===== src/rtl/mdb_pkg.sv =====
`default_nettype none
// ============================================================================
//  Module      : mdb_pkg
//  Description : Shared definitions for the multi-drop bus master: destination
//                codes, controller state encoding, the request record layout
//                and the destination-to-enable decode.
//  Revision    : 1.0  initial release
// ============================================================================
package mdb_pkg;

  localparam logic [1:0] DEST_A       = 2'd0;
  localparam logic [1:0] DEST_B       = 2'd1;
  localparam logic [1:0] DEST_C       = 2'd2;
  localparam logic [1:0] DEST_INVALID = 2'd3;

  typedef enum logic [1:0] {
    IDLE = 2'd0,
    SEND = 2'd1,
    GAP  = 2'd2
  } state_e;

  // Request record at the default payload width. The FIFO stores the same
  // layout, {dest, data}, generalised to the master's DW.
  localparam int REQ_DW = 8;

  typedef struct packed {
    logic [1:0]        dest;
    logic [REQ_DW-1:0] data;
  } req_t;

  // One-hot {enc, enb, ena}; the invalid code maps to no enable at all.
  function automatic logic [2:0] dest_onehot(input logic [1:0] dest);
    case (dest)
      DEST_A:  return 3'b001;
      DEST_B:  return 3'b010;
      DEST_C:  return 3'b100;
      default: return 3'b000;
    endcase
  endfunction

endpackage
`default_nettype wire


===== src/rtl/mdb_req_fifo.sv =====
`default_nettype none
// ============================================================================
//  Module      : mdb_req_fifo
//  Description : Synchronous first-word-fall-through request FIFO.
//                Ports: clk, rst (sync, active-high); push/wdata write side;
//                pop/rdata read side (rdata is the current head); full,
//                empty and level (0..DEPTH) status.
//                Push is ignored while full, pop is ignored while empty.
//  Revision    : 1.0  initial release
// ============================================================================
module mdb_req_fifo #(
  parameter int DEPTH = 4,
  parameter int W     = 10
) (
  input  logic                     clk,
  input  logic                     rst,
  input  logic                     push,
  input  logic [W-1:0]             wdata,
  input  logic                     pop,
  output logic [W-1:0]             rdata,
  output logic                     full,
  output logic                     empty,
  output logic [$clog2(DEPTH):0]   level
);

  localparam int AW = $clog2(DEPTH);

  logic [W-1:0]  mem [DEPTH];
  logic [AW-1:0] wr_ptr;
  logic [AW-1:0] rd_ptr;
  logic          push_en;
  logic          pop_en;

  assign full    = (level == (AW+1)'(DEPTH));
  assign empty   = (level == '0);
  assign push_en = push && !full;
  assign pop_en  = pop && !empty;
  assign rdata   = mem[rd_ptr];

  // Storage carries no reset; stale entries are unreachable once the
  // pointers and level are cleared.
  always_ff @(posedge clk) begin
    if (push_en) begin
      mem[wr_ptr] <= wdata;
    end
  end

  // DEPTH is a power of two, so the pointers wrap naturally.
  always_ff @(posedge clk) begin
    if (rst) begin
      wr_ptr <= '0;
      rd_ptr <= '0;
      level  <= '0;
    end else begin
      if (push_en) begin
        wr_ptr <= wr_ptr + 1'b1;
      end
      if (pop_en) begin
        rd_ptr <= rd_ptr + 1'b1;
      end
      case ({push_en, pop_en})
        2'b10:   level <= level + 1'b1;
        2'b01:   level <= level - 1'b1;
        default: level <= level;
      endcase
    end
  end

endmodule
`default_nettype wire


===== src/rtl/multi_drop_master.sv =====
`default_nettype none
// ============================================================================
//  Module      : multi_drop_master
//  Description : Upstream driver for the multi-drop bus. Buffers write
//                requests in a FIFO and issues each as one bus cycle with a
//                single drop enable, enforcing GAP_CYCLES idle cycles between
//                transfers.
//                Ports: clk, rst (sync, active-high);
//                in_valid/in_ready/in_dest/in_data request handshake;
//                bus, ena, enb, enc registered bus outputs;
//                busy, err_dest (one-cycle pulse), level (FIFO occupancy).
//  Revision    : 1.0  initial release
// ============================================================================
module multi_drop_master
  import mdb_pkg::*;
#(
  parameter int DEPTH      = 4,
  parameter int GAP_CYCLES = 0,
  parameter int DW         = 8
) (
  input  logic                   clk,
  input  logic                   rst,
  input  logic                   in_valid,
  output logic                   in_ready,
  input  logic [1:0]             in_dest,
  input  logic [DW-1:0]          in_data,
  output logic [DW-1:0]          bus,
  output logic                   ena,
  output logic                   enb,
  output logic                   enc,
  output logic                   busy,
  output logic                   err_dest,
  output logic [$clog2(DEPTH):0] level
);

  localparam logic [1:0] ST_IDLE = IDLE;
  localparam logic [1:0] ST_SEND = SEND;
  localparam logic [1:0] ST_GAP  = GAP;

  // Counter holds at most GAP_CYCLES-1.
  localparam int CW = (GAP_CYCLES > 1) ? $clog2(GAP_CYCLES) : 1;

  logic [1:0]    state;
  logic [CW-1:0] gap_cnt;
  logic [2:0]    en;
  logic          full;
  logic          empty;
  logic          accept;
  logic          push;
  logic          pop;
  logic [DW+1:0] head;
  logic [1:0]    head_dest;
  logic [DW-1:0] head_data;

  assign in_ready  = !full;
  assign accept    = in_valid && in_ready;
  assign push      = accept && (in_dest != DEST_INVALID);
  assign head_dest = head[DW+1:DW];
  assign head_data = head[DW-1:0];
  assign busy      = !empty || (state != ST_IDLE);
  assign ena       = en[0];
  assign enb       = en[1];
  assign enc       = en[2];

  mdb_req_fifo #(
    .DEPTH (DEPTH),
    .W     (DW + 2)
  ) u_fifo (
    .clk   (clk),
    .rst   (rst),
    .push  (push),
    .wdata ({in_dest, in_data}),
    .pop   (pop),
    .rdata (head),
    .full  (full),
    .empty (empty),
    .level (level)
  );

  // The last gap cycle also makes the IDLE decision, so a waiting request
  // launches with exactly GAP_CYCLES idle cycles after the previous one.
  always_comb begin
    pop = 1'b0;
    case (state)
      ST_IDLE: pop = !empty;
      ST_SEND: pop = (GAP_CYCLES == 0) && !empty;
      ST_GAP:  pop = (gap_cnt == '0) && !empty;
      default: pop = 1'b0;
    endcase
  end

  always_ff @(posedge clk) begin
    if (rst) begin
      state    <= ST_IDLE;
      gap_cnt  <= '0;
      bus      <= '0;
      en       <= 3'b000;
      err_dest <= 1'b0;
    end else begin
      err_dest <= accept && (in_dest == DEST_INVALID);

      // Enables are single-cycle; bus only moves when a new entry launches.
      en <= 3'b000;
      if (pop) begin
        bus <= head_data;
        en  <= dest_onehot(head_dest);
      end

      case (state)
        ST_IDLE: begin
          if (pop) begin
            state <= ST_SEND;
          end
        end
        ST_SEND: begin
          if (GAP_CYCLES == 0) begin
            if (!pop) begin
              state <= ST_IDLE;
            end
          end else begin
            state   <= ST_GAP;
            gap_cnt <= CW'(GAP_CYCLES - 1);
          end
        end
        ST_GAP: begin
          if (gap_cnt == '0) begin
            state <= pop ? ST_SEND : ST_IDLE;
          end else begin
            gap_cnt <= gap_cnt - 1'b1;
          end
        end
        default: state <= ST_IDLE;
      endcase
    end
  end

endmodule
`default_nettype wire


===== config.mk =====
export PLATFORM = asap7
export DESIGN_NAME = multi_drop_master
export DESIGN_NICKNAME = d
export VERILOG_FILES = /design/src/rtl/mdb_pkg.sv /design/src/rtl/mdb_req_fifo.sv /design/src/rtl/multi_drop_master.sv
export SDC_FILE = /design/constraint.sdc
export NUM_CORES = 1
export LEC_CHECK = 0
export ABC_AREA = 1
export BUFFER_PORTS_ARGS = -buffer_cell BUFx2_ASAP7_75t_R
export CORE_MARGIN = 1.5
export CORE_UTILIZATION = 53
export CORNER = BC
export DETAILED_ROUTE_END_ITERATION = 8
export PLACE_DENSITY = 0.71
export RECOVER_POWER = 100
export SLEW_MARGIN = 15
export SYNTH_ARGS = -nofsm -noshare
export SYNTH_HDL_FRONTEND = slang
export SYNTH_SLANG_ARGS = --single-unit

===== constraint.sdc =====
# times in ps, capacitances in fF
create_clock -name clk -period 400 [get_ports clk]
set_input_delay 20 -clock clk [delete_from_list [all_inputs] [get_ports clk]]
set_output_delay 20 -clock clk [all_outputs]
set_load 5 [all_outputs]

===== asap7_excerpts/config.mk =====
# Some lines of asap7/config.mk
# A value set with ?= is a default, which the design's own settings replace.
export DONT_USE_CELLS          = *x1p*_ASAP7* *xp*_ASAP7*
export DONT_USE_CELLS          += SDF* ICG*
export IO_PLACER_H             ?= M4
export IO_PLACER_V             ?= M5
export PLACE_DENSITY ?= 0.60
export MIN_ROUTING_LAYER       ?= M2
export MIN_CLK_ROUTING_LAYER   ?= M4
export MAX_ROUTING_LAYER       ?= M7

===== asap7_excerpts/tech.lef =====
# Some lines of asap7/lef/asap7_tech_1x_201209.lef
LAYER M2
  TYPE ROUTING ;
  DIRECTION HORIZONTAL ;
  WIDTH 0.018 ;
  PITCH 0.045 0.036 ;
END M2
LAYER M3
  TYPE ROUTING ;
  DIRECTION VERTICAL ;
  PITCH 0.036 ;
  WIDTH 0.018 ;
END M3
LAYER M4
  TYPE ROUTING ;
  DIRECTION HORIZONTAL ;
  PITCH 0.048 ;
  WIDTH 0.024 ;
END M4
LAYER M5
  TYPE ROUTING ;
  DIRECTION VERTICAL ;
  PITCH 0.048 ;
  WIDTH 0.024 ;
END M5
LAYER M6
  TYPE ROUTING ;
  DIRECTION HORIZONTAL ;
  PITCH 0.064 ;
  WIDTH 0.032 ;
END M6
LAYER M7
  TYPE ROUTING ;
  DIRECTION VERTICAL ;
  PITCH 0.064 ;
  WIDTH 0.032 ;
  TYPE ROUTING ;
  DIRECTION VERTICAL ;
END M7
# Some lines of asap7/lef/asap7sc7p5t_28_R_1x_220121a.lef
SITE asap7sc7p5t
  CLASS CORE ;
  SIZE 0.054 BY 0.270 ;
END asap7sc7p5t

===== asap7_excerpts/setRC.tcl =====
# Some lines of asap7/setRC.tcl
# kohm/um and fF/um, for estimates until the routed wires are extracted.
set_layer_rc -layer M2 -resistance 4.62311E-02 -capacitance 1.84542E-01
set_layer_rc -layer M3 -resistance 3.63251E-02 -capacitance 1.53955E-01
set_layer_rc -layer M4 -resistance 2.03083E-02 -capacitance 1.89434E-01
set_layer_rc -layer M5 -resistance 1.93005E-02 -capacitance 1.71593E-01
set_layer_rc -layer M6 -resistance 1.18619E-02 -capacitance 1.76146E-01
set_layer_rc -layer M7 -resistance 1.25311E-02 -capacitance 1.47030E-01
set_wire_rc -signal -resistance 3.23151E-02 -capacitance 1.73323E-01
set_wire_rc -clock -resistance 5.13971E-02 -capacitance 1.44549E-01

===== asap7_excerpts/cells.lib =====
/* Excerpt of the cell library that the flow read, with its values unchanged. It holds, for a
   selection of cell families, the type with the most total area after synthesis of run 1. It also
   covers part of the worst setup path after layout of run 1. Delay tables are given for some arcs
   of that path. All files have the units and conditions of the first. Everything else is left out.
   */
/* asap7/lib/NLDM/asap7sc7p5t_AO_RVT_FF_nldm_211120.lib.gz */
library (asap7sc7p5t_AO_RVT_FF_nldm_211120) {
  delay_model : table_lookup;
  capacitive_load_unit (1,ff);
  leakage_power_unit : "1pW";
  time_unit : "1ps";
  voltage_unit : "1V";
  nom_temperature : 0;
  nom_voltage : 0.77;
  operating_conditions (PVT_0P77V_0C) {
    process : 1;
    temperature : 0;
    voltage : 0.77;
  }
  cell (AO21x1_ASAP7_75t_R) {
    area : 0.08748;
    leakage_power () {
      value : 82.0151;
    }
    pin (Y) {
      direction : output;
      function : "(A1 * A2) + (B)";
    }
    pin (A1) {
      direction : input;
      capacitance : 0.620008;
    }
    pin (A2) {
      direction : input;
      capacitance : 0.634173;
    }
    pin (B) {
      direction : input;
      capacitance : 0.634463;
    }
  }
}
/* asap7/lib/NLDM/asap7sc7p5t_OA_RVT_FF_nldm_211120.lib.gz */
library (asap7sc7p5t_OA_RVT_FF_nldm_211120) {
  cell (OAI21x1_ASAP7_75t_R) {
    area : 0.11664;
    leakage_power () {
      value : 91.5746;
    }
    pin (Y) {
      direction : output;
      function : "(!A1 * !A2) + (!B)";
    }
    pin (A1) {
      direction : input;
      capacitance : 1.23921;
    }
    pin (A2) {
      direction : input;
      capacitance : 1.07892;
    }
    pin (B) {
      direction : input;
      capacitance : 1.37889;
    }
  }
}
/* asap7/lib/NLDM/asap7sc7p5t_SIMPLE_RVT_FF_nldm_211120.lib.gz */
library (asap7sc7p5t_SIMPLE_RVT_FF_nldm_250407) {
  lu_table_template (delay_template_7x7) {
    variable_1 : input_net_transition;
    variable_2 : total_output_net_capacitance;
  }
  cell (NAND2x2_ASAP7_75t_R) {
    area : 0.1458;
    cell_leakage_power : 146.047;
    leakage_power () {
      value : 146.047;
    }
    pin (Y) {
      direction : output;
      function : "(!A) + (!B)";
      timing () {
        related_pin : "B";
        timing_sense : negative_unate;
        timing_type : combinational;
        cell_fall (delay_template_7x7) {
          index_1 ("5, 10, 20, 40, 80, 160, 320");
          index_2 ("1.44, 2.88, 5.76, 11.52, 23.04, 46.08, 92.16");
          values ( \
            "5.19586, 6.74077, 9.7204, 15.5943, 27.2733, 50.5912, 97.2108", \
            "6.33679, 8.18775, 11.2237, 17.1119, 28.8092, 52.1383, 98.758", \
            "7.66387, 10.1078, 13.9841, 20.1783, 31.9038, 55.2383, 101.869", \
            "9.16517, 12.4305, 17.5801, 25.558, 38.0818, 61.4642, 108.167", \
            "10.6479, 14.888, 21.7986, 32.4248, 48.6971, 73.8867, 120.57", \
            "11.4928, 17.1735, 26.2761, 40.5253, 62.1803, 94.8745, 145.462", \
            "10.3385, 17.9382, 30.049, 48.7805, 77.8976, 121.511, 187.362" \
          );
        }
      }
    }
    pin (A) {
      direction : input;
      capacitance : 2.09909;
    }
    pin (B) {
      direction : input;
      capacitance : 2.22176;
    }
  }
  cell (NOR2x1_ASAP7_75t_R) {
    area : 0.08748;
    pin (Y) {
      direction : output;
      function : "(!A * !B)";
      timing () {
        related_pin : "B";
        timing_sense : negative_unate;
        timing_type : combinational;
        cell_fall (delay_template_7x7) {
          index_1 ("5, 10, 20, 40, 80, 160, 320");
          index_2 ("0.72, 1.44, 2.88, 5.76, 11.52, 23.04, 46.08");
          values ( \
            "5.76459, 7.58798, 11.061, 17.8188, 31.1867, 57.8425, 111.108", \
            "7.09374, 9.07232, 12.5792, 19.3799, 32.7821, 59.4597, 112.744", \
            "8.81029, 11.4265, 15.6103, 22.5113, 35.9617, 62.696, 115.993", \
            "11.1162, 14.5169, 20.0074, 28.5541, 42.3803, 69.1332, 122.453", \
            "14.1667, 18.6409, 25.8586, 37.1815, 54.4579, 82.1005, 135.469", \
            "18.2503, 24.149, 33.5791, 48.4299, 71.3225, 106.142, 161.47", \
            "23.5388, 31.4111, 43.8414, 63.4648, 93.5587, 139.744, 209.659" \
          );
        }
      }
    }
    pin (A) {
      direction : input;
      capacitance : 1.08944;
    }
    pin (B) {
      direction : input;
      capacitance : 1.10419;
    }
  }
}
/* asap7/lib/NLDM/asap7sc7p5t_SEQ_RVT_FF_nldm_220123.lib */
library (asap7sc7p5t_SEQ_RVT_FF_nldm_220123) {
  cell (DFFHQNx1_ASAP7_75t_R) {
    area : 0.2916;
    leakage_power () {
      value : 150.698;
    }
    pin (QN) {
      direction : output;
      function : "IQN";
    }
    pin (CLK) {
      direction : input;
      capacitance : 0.52201;
    }
    pin (D) {
      direction : input;
      capacitance : 0.62135;
    }
    ff (IQN,IQNN) {
      clocked_on : "CLK";
      next_state : "!D";
    }
  }
}

== Use of the excerpt's cells after synthesis of run 1 ==
Instances and area
  DFFHQNx1: number 62, total area 18.079 µm²
  OAI21x1: number 44, total area 5.132 µm²
  AO21x1: number 58, total area 5.074 µm²
  NAND2x2: number 24, total area 3.499 µm²
  NOR2x1: number 23, total area 2.012 µm²
  other types (15): number 130, total area 11.154 µm²
  total: number 341, total area 44.950 µm²

== Cell delays on the worst setup path of the routed design of run 1 ==
Extracted parasitics: loads include the wires, and delays are computed at the effective capacitance, not at the whole load.
Start of the path
  path kind: register to register
  clock arrival at the launching flip-flop: 44.4 ps
Arcs
  DFFHQNx1: arc CLK to QN, edges rise to rise, wire delay to the input 0.0 ps, input transition 22.2 ps, fanout 2, load 3.00 fF, cell delay 47.4 ps, output arrival 91.8 ps
  NAND2x2: arc B to Y, edges rise to fall, wire delay to the input 0.2 ps, input transition 26.9 ps, fanout 4, load 3.76 fF, cell delay 12.1 ps, output arrival 104.1 ps
  OAI21x1: arc A2 to Y, edges fall to rise, wire delay to the input 0.3 ps, input transition 16.3 ps, fanout 2, load 2.77 fF, cell delay 15.6 ps, output arrival 119.9 ps
  NOR2x1: arc B to Y, edges rise to fall, wire delay to the input 0.1 ps, input transition 24.2 ps, fanout 28, load 25.40 fF, cell delay 67.5 ps, output arrival 187.6 ps
  NAND2x2: arc B to Y, edges fall to rise, wire delay to the input 3.0 ps, input transition 139.4 ps, fanout 20, load 25.00 fF, cell delay 78.7 ps, output arrival 269.3 ps
  OAI21x1: arc A2 to Y, edges rise to fall, wire delay to the input 4.7 ps, input transition 107.6 ps, fanout 1, load 2.21 fF, cell delay 19.0 ps, output arrival 293.0 ps
  NAND2x2: arc A to Y, edges fall to rise, wire delay to the input 0.2 ps, input transition 27.1 ps, fanout 1, load 0.74 fF, cell delay 12.4 ps, output arrival 305.6 ps
End of the path
  arrival time: 305.7 ps
  required time: 436.1 ps
  slack: 130.5 ps

==> results.cfg, run 1 <==
[yosys]
yosysSeqAreaShare_pct = 40.22
synth_nets = 354
netlist_area_um2 = 44.95
synth_area_per_cell_um2 = 0.1318
synth_seq_cells = 62
yosysUniqueCellTypes = 20
synth-warning-count = 1
syn_inst = 341

[global_route]
top_usage_layer = M2
gr-usage-m4_pct = 2.420
grt_pass1_wl_um = 1249
grt-ovfl-total = 0
grt_pass1_vias = 2662
grtUsagem2_pct = 14.47
grt_max_degree = 29
grt_usage_pct = 6.503
m3_usage_pct = 12.66

[power]
power_switching_uw = 215.6
swShare_pct = 32.80
pwr-share-comb_pct = 29.0
pwr_density_cell_nw_per_um2 = 13300
cellLeakagePower_nw = 27.32
seqPwrFrac_pct = 51.3
ir_drop_mv = 2.957
p_clk_share_pct = 19.6
intPower_uw = 441.7

[worst_hold_path]
min_path_cells = 4
hold_class = primary input to flip-flop
worstHoldStart = in_data[3]
min_to = u_fifo.mem[2][3]

[finish]
area_growth_pct = 9.958
drive_gt1_share_pct = 24.47
final_util_pct = 60.43
fill_cells = 485
diodes = 0
nets = 390
layout.cells.non_filler = 446

[timing]
finalSetupViolations = 0
fin_crit_ps = 269.5
tns_ps = 0
finalHoldViolations = 0
slew_violations = 0
finClkSkew_ps = 3.542
rsz0062_at_grt = false
post-route-period-util_pct = 67.38
tightest_slew_ps = 215.5
fmax_ghz = 3.710
slew_headroom_pct = 32.67

[die]
rows = 33
core_area_um2 = 81.79
ios = 30
dieWidth_um = 12.21
start_util_pct = 54.96
die_h_um = 12.21
dieArea_um2 = 149.1

[place]
io_buffer_count = 29
place.detailed.hpwl_um = 530.5
dpl.cell_count = 419
place_congestion = 0.5150

[status]
status = finished clean

[critical_path]
critical_path_class = flip-flop to flip-flop
setup.worst_path.start_class = flip-flop
required_ps = 436
cp_slowest_cell = NAND2x2
endpoint_kind = flip-flop
cp_num_buf_inv = 0
path_common_cell = NAND2x2
reg2reg_from = u_fifo.level[1]
cp.arrival_ps = 306
cp_max_fo = 28
r2r_slack_ps = 130
cp_slowest_stage_delay_ps = 79
r2r_end = u_fifo.mem[1][6]
r2r_cells = 6
critical_path.cell_chain = NAND2x2 > OAI21x1 > NOR2x1 > NAND2x2 > OAI21x1 > NAND2x2
cp_top_family = simple AND/OR/NAND/NOR gates

[drt]
remaining_drc_errors = 0
viasPerCell = 6.357
drtIter0Drc = 46
vias = 2835
ant_nets = 0
post_drt_wl_per_cell_um = 1.691
finalWirelength_um = 754
firstDrtPassIters = 4

[flow_run]
max-cap-violations = 0

[clock_network]
tritoncts = built
path_clk_slew_ps = 22
root_buffer = BUFx2
cts_sinks = 62
numCtsBuffers = 9
clk_latency_ps = 45
cts_resized = 0
clock_path_buffers = 2
h-tree-depth = 3
## synthesized netlist by cell type, drive strengths merged
master,instances,area share [%]
OAI21,44,11
DFFHQN,62,40
AND3,3,0.58
OAI22,2,0.65
NAND2,30,9.0
OA21,9,2.0
BUF,20,3.8
NOR2,24,4.8
AND4,1,0.23
AND2,2,0.39
AOI21,11,2.9
NAND3,20,7.1
INV,54,5.3
NOR3,1,0.36
AO21,58,11
## power groups by stage
| stage | sequential, mW | combinational, mW | clock, mW |
|---|---|---|---|
| floorplan | 0.343 | 0.172 | 0 |
| global placement | 0.346 | 0.188 | 0 |
| detailed placement | 0.347 | 0.189 | 0 |
| CTS | 0.338 | 0.193 | 0.130 |
| global route | 0.340 | 0.201 | 0.138 |
| finish | 0.337 | 0.191 | 0.129 |
## flip-flops by register name (all words and copies together), names as in the netlist, named ones only
| register | count |
|---|---|
| err_dest | 1 |
| state | 1 |
| u_fifo.mem | 40 |
| u_fifo.level | 3 |
| en | 3 |
| u_fifo.wr_ptr | 2 |
| u_fifo.rd_ptr | 2 |
| bus | 8 |
## final cells by class
| type | count | area (um^2) | share of cell area, % |
|---|---|---|---|
| clock buffers | 13 | 1.035 | 2.094 |
| clock inverters | 1 | 0.07290 | 0.1475 |
| multi-input cells | 205 | 22.61 | 45.75 |
| repair buffers | 45 | 3.324 | 6.726 |
| inverters | 54 | 2.377 | 4.808 |
| well taps | 66 | 1.925 | 3.894 |
| flip-flops and latches | 62 | 18.08 | 36.58 |
## cells in the final DEF (no fill, tap or decap), drive strengths merged
cell type	instances
AND4	1
BUF	58
OAI21	44
AO21	58
NOR2	24
OAI22	2
DFFHQN	62
OA21	9
AND3	3
AOI21	11
NOR3	1
NAND3	20
AND2	2
INV	55
NAND2	30
## kinds of logic after synthesis
logic type	synth area share [%]
flops	40.22
buf+inv	9.082
compound gates	28.25
simple gates	22.45
## what timing repair did
item / in CTS / in global routing
hold endpoints to repair: 43 / 0
hold buffers: 13 / 0
setup buffers: 0 / 0
endpoints found under the setup margin: 0 / 0
## worst max-delay path by stage
stage                    start               end  slack, ps  cells after the start
2_1_floorplan  u_fifo.level[1]  u_fifo.mem[3][0]        234                      7
3_3_place_gp   u_fifo.level[1]  u_fifo.mem[1][3]        172                      5
3_5_place_dp   u_fifo.level[1]  u_fifo.mem[3][3]        170                      5
4_1_cts        u_fifo.level[1]  u_fifo.mem[1][6]        170                      6
5_1_grt        u_fifo.level[1]  u_fifo.mem[1][6]        118                      6
6_report       u_fifo.level[1]  u_fifo.mem[1][6]        130                      6
## metrics by stage
step	cell area (um^2)	power [mW]	worst slack (ps)	hold slack, ps
2_1_floorplan	44.95	0.5155	234.2	20.68
3_3_place_gp	47.56	0.5345	171.8	35.52
3_5_place_dp	47.56	0.5366	169.6	35.59
4_1_cts	49.62	0.6605	170.4	4.543
5_1_grt	49.43	0.6780	117.9	3.570
6_report	49.43	0.6573	130.5	5.076
## metal layers
layer	share of wire, %	wire, um
M4	8.1	61
M3	46	350
M6	0	0
M2	42	318
M7	0	0
M5	3.2	24
## worst min-delay path, cell delays in order
cell and delay, ps:
BUFx2 10, BUFx2 16, INVx1 11, OAI21x1 7
No activity file was read; power rests on OpenSTA's default activity.
==> inputs of run 2 (changes only) <==
- PLACE_DENSITY: 0.71 -> 0.74
- clock period: 400 -> 230 ps (I/O delays scaled with it)
==> run 2 against run 1 <==
Via count increased by 3.5%. Largest power group unchanged. Register-to-register slack got worse by 110 ps. Clock skew barely moved. Routed wire length rose by 0.93%. Global-route usage rose by 0.16 points. Hold slack better by 2.7 ps. Count of clock-buffer cells in the layout increased by 3. Combinational power grew 77%. Total power rose by 97%. Clock power grew to 2.8 times the previous value. Cell count rose by 4.3%.
==> results.cfg, run 2 (same netlist as run 1, synthesis figures left out) <==
[drt]
remaining_drc_errors = 0
viasPerCell = 6.310
m3WireLength_um = 353
finalWirelength_um = 761
ant_nets = 0
wl_m4_um = 54
vias = 2934
wl_m2_um = 331
firstDrtPassIters = 3
post_drt_wl_per_cell_um = 1.637
drtIter0Drc = 77

[timing]
fmax_ghz = 4.825
post-route-period-util_pct = 90.11
finalHoldViolations = 0
finalSetupViolations = 0
fin_crit_ps = 207.3
slew_headroom_pct = 70.89
fin_ws_ps = 22.74
tns_ps = 0
slew_violations = 0
tightest_slew_ps = 93.15
rsz0062_at_grt = false
finClkSkew_ps = 3.569

[finish]
nets = 407
largest_reg_flops = 40
final_util_pct = 63.44
drive_gt1_share_pct = 28.82
regMostFlops = u_fifo.mem
area_growth_pct = 15.44
fin_area_um2 = 51.89
top_regs = u_fifo.mem: 40 flops, bus: 8 flops
layout_commonest_cell = BUFx2
final_cell_mix = BUFx2 (67), DFFHQNx1 (62), AO21x1 (58)
diodes = 0

[place]
place_congestion = 0.5442
placed_area_um2 = 48.06
io_buffer_count = 29
pre_cts_slack_ps = 47.74
place.detailed.hpwl_um = 534.8

[die]
dieWidth_um = 12.21
rows = 33
core_area_um2 = 81.79
dieArea_um2 = 149.1
ios = 30
die_h_um = 12.21
start_util_pct = 54.96

[critical_path]
critical_path.cell_chain = NAND2x2 > OAI21x1 > NOR2x2 > BUFx2 > NAND2x2 > OAI21x1
r2r_end = u_fifo.mem[0][7]
required_ps = 263
r2r_slack_ps = 23
cp.arrival_ps = 241
cp_slowest_cell = DFFHQNx1
setup.worst_path.start_class = flip-flop
cp_max_fo = 27
cp_top_family = simple AND/OR/NAND/NOR gates
reg2reg_from = u_fifo.level[0]
cp_slowest_stage_delay_ps = 46
critical_path_class = flip-flop to flip-flop
cp_num_buf_inv = 1
r2r_cells = 6
endpoint_kind = flip-flop

[clock_network]
root_buffer = BUFx2
clk_latency_ps = 45
tritoncts = built
clock_path_buffers = 2
h-tree-depth = 3
path_clk_slew_ps = 24
cts_sinks = 62
cts_resized = 0
numCtsBuffers = 9

[flow_run]
max-cap-violations = 0

[worst_hold_path]
hold_class = primary input to flip-flop
min_to = u_fifo.level[0]
min_path_cells = 4
worstHoldStart = rst

[status]
status = finished clean

[global_route]
grt_max_degree = 28
grt_pass1_vias = 2850
grt_pass1_wl_um = 1303
grt-ovfl-total = 0
grt_usage_pct = 6.660

[power]
ir_drop_mv = 6.101
pwr_density_cell_nw_per_um2 = 24900
finalPower_mw = 1.292
cellLeakagePower_nw = 29.64
run 2: changes by cell type in the layout (fill, tap and decap cells not counted), sizes merged:
| cell | delta |
|---|---|
| BUF | +20 |
| INV | -1 |
run 2: worst min-delay path: stages:
cell	delay, ps
BUFx2	10
BUFx2	23
AOI21x1	9
OA21x2	12
run 2: final cells by class:
class	count	area, um^2
sequential	62	18.08
clock buffer	16	2.056
inverter	54	2.377
tap	66	1.925
multi-input combinational	205	22.79
timing repair buffer	62	4.666
fill	474	29.90
run 2: repair_timing:
item	4_1_cts	5_1_grt
setup buffers	0	0
hold buffers	25	0
endpoints found under the hold margin	50	0
run 2: routing by layer:
| layer | vias up | share of wire, % | track usage (%) |
|---|---|---|---|
| M1 | 1210 | - | - |
| M2 | 1572 | 43 | 15.96 |
| M3 | 128 | 46 | 12.50 |
| M4 | 24 | 7.1 | 1.436 |
| M5 | 0 | 2.8 | 2.629 |
| M6 | 0 | 0 | 0 |
| M7 | - | 0 | 0 |
run 2: worst max path at each step:
stage	startpoint	endpoint	slack, ps	cells past startpoint
4_1_cts	u_fifo.level[0]	busy	42	4
3_5_place_dp	u_fifo.level[1]	u_fifo.mem[2][0]	48	6
3_3_place_gp	u_fifo.level[0]	u_fifo.mem[2][3]	50	6
2_1_floorplan	u_fifo.level[1]	u_fifo.mem[3][0]	64	7
5_1_grt	u_fifo.level[0]	u_fifo.mem[0][2]	18	6
6_report	u_fifo.level[0]	u_fifo.mem[0][7]	23	6
run 2: report_power, final:
group / leakage [nW] / internal (mW) / switching (mW)
clock network: 1.71 / 0.218 / 0.149
logic: 18.1 / 0.143 / 0.196
registers: 9.84 / 0.544 / 0.0425
run 2: through the flow:
| stage | hold slack, ps | instances |
|---|---|---|
| after global routing | 6.551 | 465 |
| after detailed placement | 27.30 | 424 |
| final | 7.763 | 465 |
| after CTS | 6.847 | 465 |
| after floorplan | 12.18 | 341 |
| after global placement | 27.07 | 424 |
==> inputs of run 3 (changes only) <==
- CORE_ASPECT_RATIO: default -> 2
==> run 3 against run 2 <==
Core utilization increased by 1.0 points. Flip-flop and latch count unchanged. Via count decreased by 2.3%. Setup slack improved by 5.3 ps. Hold slack got worse by 5.1 ps. First-iteration DRC count decreased by 31%. Non-clock buffer count increased by 1. Largest power group unchanged. Die area increased by 2.2%. Largest cell class unchanged. Sequential share of layout area decreased by 0.73 points.
==> results.cfg, run 3 (same netlist as run 1, synthesis figures left out) <==
[critical_path]
endpoint_kind = flip-flop
cp.arrival_ps = 236
setup.worst_path.start_class = flip-flop
cp-startpoint = u_fifo.level[0]
required_ps = 264
cp_max_fo = 27
critical_path_class = flip-flop to flip-flop
reg2reg_from = u_fifo.level[0]

[die]
dieWidth_um = 9.511
start_util_pct = 54.66
rows = 47
ios = 30
core_area_um2 = 82.23
dieArea_um2 = 152.4
die_h_um = 16.02

[drt]
wl_m4_um = 46
ant_nets = 0
wl_m2_um = 265
m3WireLength_um = 379
remaining_drc_errors = 0
finalWirelength_um = 717
post_drt_wl_per_cell_um = 1.451
drtIter0Drc = 53
viasPerCell = 5.802
firstDrtPassIters = 2
vias = 2866

[place]
place_congestion = 0.5075
dpl.cell_count = 452
io_buffer_count = 29
place.detailed.hpwl_um = 563.3

[power]
swShare_pct = 29.21
ir_drop_mv = 5.291
power_switching_uw = 384.1
pwr_density_cell_nw_per_um2 = 24810
cellLeakagePower_nw = 29.89
intPower_uw = 930.9
p_clk_share_pct = 29.4
seqPwrFrac_pct = 44.8
pwr-share-comb_pct = 25.8

[finish]
nets = 408
fill_cells = 480
diodes = 0
layout.cells.non_filler = 494
layout_commonest_cell = DFFHQNx1
final_util_pct = 64.45
area_growth_pct = 17.91
largest_reg_flops = 40
regMostFlops = u_fifo.mem
final_cell_mix = DFFHQNx1 (62), AO21x1 (58), BUFx2 (56)
top_regs = u_fifo.mem: 40 flops, bus: 8 flops
drive_gt1_share_pct = 29.00

[timing]
fin_hold_ws_ps = 2.667
rsz0062_at_grt = false
tns_ps = 0
finClkSkew_ps = 2.376
finalHoldViolations = 0
fin_crit_ps = 201.9
slew_violations = 0
fmax_ghz = 4.952
finalSetupViolations = 0
tightest_slew_ps = 96.22
slew_headroom_pct = 69.93
post-route-period-util_pct = 87.80

[worst_hold_path]
hold_class = primary input to flip-flop
worstHoldStart = in_valid

[status]
status = finished clean

[flow_run]
max-cap-violations = 0

[global_route]
grt-ovfl-total = 0
grt_max_degree = 28
grt_pass1_vias = 2900
grt_pass1_wl_um = 1258
grt_usage_pct = 6.352

[clock_network]
postCtsSetupRepairBufs = 0
path_clk_slew_ps = 15
cts.hold.buffers_added = 26
cts_sinks = 62
numCtsBuffers = 9
cts_resized = 0
root_buffer = BUFx4
clk_latency_ps = 45
clock_path_buffers = 2
h-tree-depth = 3
tritoncts = built
==> run 3: changes by cell type in the layout (fill, tap and decap cells not counted) <==
cell,change
BUFx24,-1
BUFx2,-11
BUFx6f,+1
BUFx4,+9
BUFx4f,+2
BUFx12,+1
==> run 3: critical path, stage by stage, from the launching register on <==
cell and delay [ps]:
DFFHQNx1 45, NAND2x2 17, OAI21x1 15, NOR2x2 13, BUFx2 45, NAND2x2 33
OAI21x1 14
==> run 3: metrics by stage <==
step / instance area, um^2 / setup WS [ps] / power (mW)
after floorplan: 44.95 / 64.24 / 0.8964
after global placement: 48.93 / 49.71 / 0.9302
after detailed placement: 48.93 / 46.66 / 0.9346
after CTS: 53.03 / 43.19 / 1.322
after global routing: 53.00 / 19.19 / 1.352
final: 53.00 / 28.05 / 1.315
==> run 3: layout make-up <==
| class | count | area [um^2] | area share [%] |
|---|---|---|---|
| Inverter | 54 | 2.377 | 4.484 |
| Multi-Input combinational cell | 205 | 22.79 | 43.00 |
| Timing Repair Buffer | 63 | 4.811 | 9.078 |
| Sequential cell | 62 | 18.08 | 34.11 |
| Clock buffer | 16 | 2.202 | 4.154 |
| Tap cell | 94 | 2.741 | 5.172 |
==> run 3: path summary, 6_finish.rpt <==
check	cells past startpoint	slack, ps	endpoint
setup / recovery	6	28	u_fifo.mem[2][1]
hold / removal	4	3	err_dest
hold reg to reg	2	44	u_fifo.mem[2][5]
setup reg to reg	6	28	u_fifo.mem[2][1]
==> run 3: power by group through the flow <==
stage / Combinational (mW) / Clock [mW] / Sequential (mW)
after global placement: 0.328 / 0 / 0.602
after floorplan: 0.299 / 0 / 0.597
final: 0.339 / 0.387 / 0.589
after CTS: 0.341 / 0.391 / 0.589
after detailed placement: 0.331 / 0 / 0.604
after global routing: 0.358 / 0.402 / 0.593
==> run 3: per-layer routing <==
metal  vias up  GRT usage (%)  part of all wire [%]
M1        1212              -                     -
M2        1523          12.52                    37
M3         108          13.49                    53
M4          23          1.957                   6.4
M5           0          2.801                   3.5
M6           0              0                     0
M7           -              0                     0
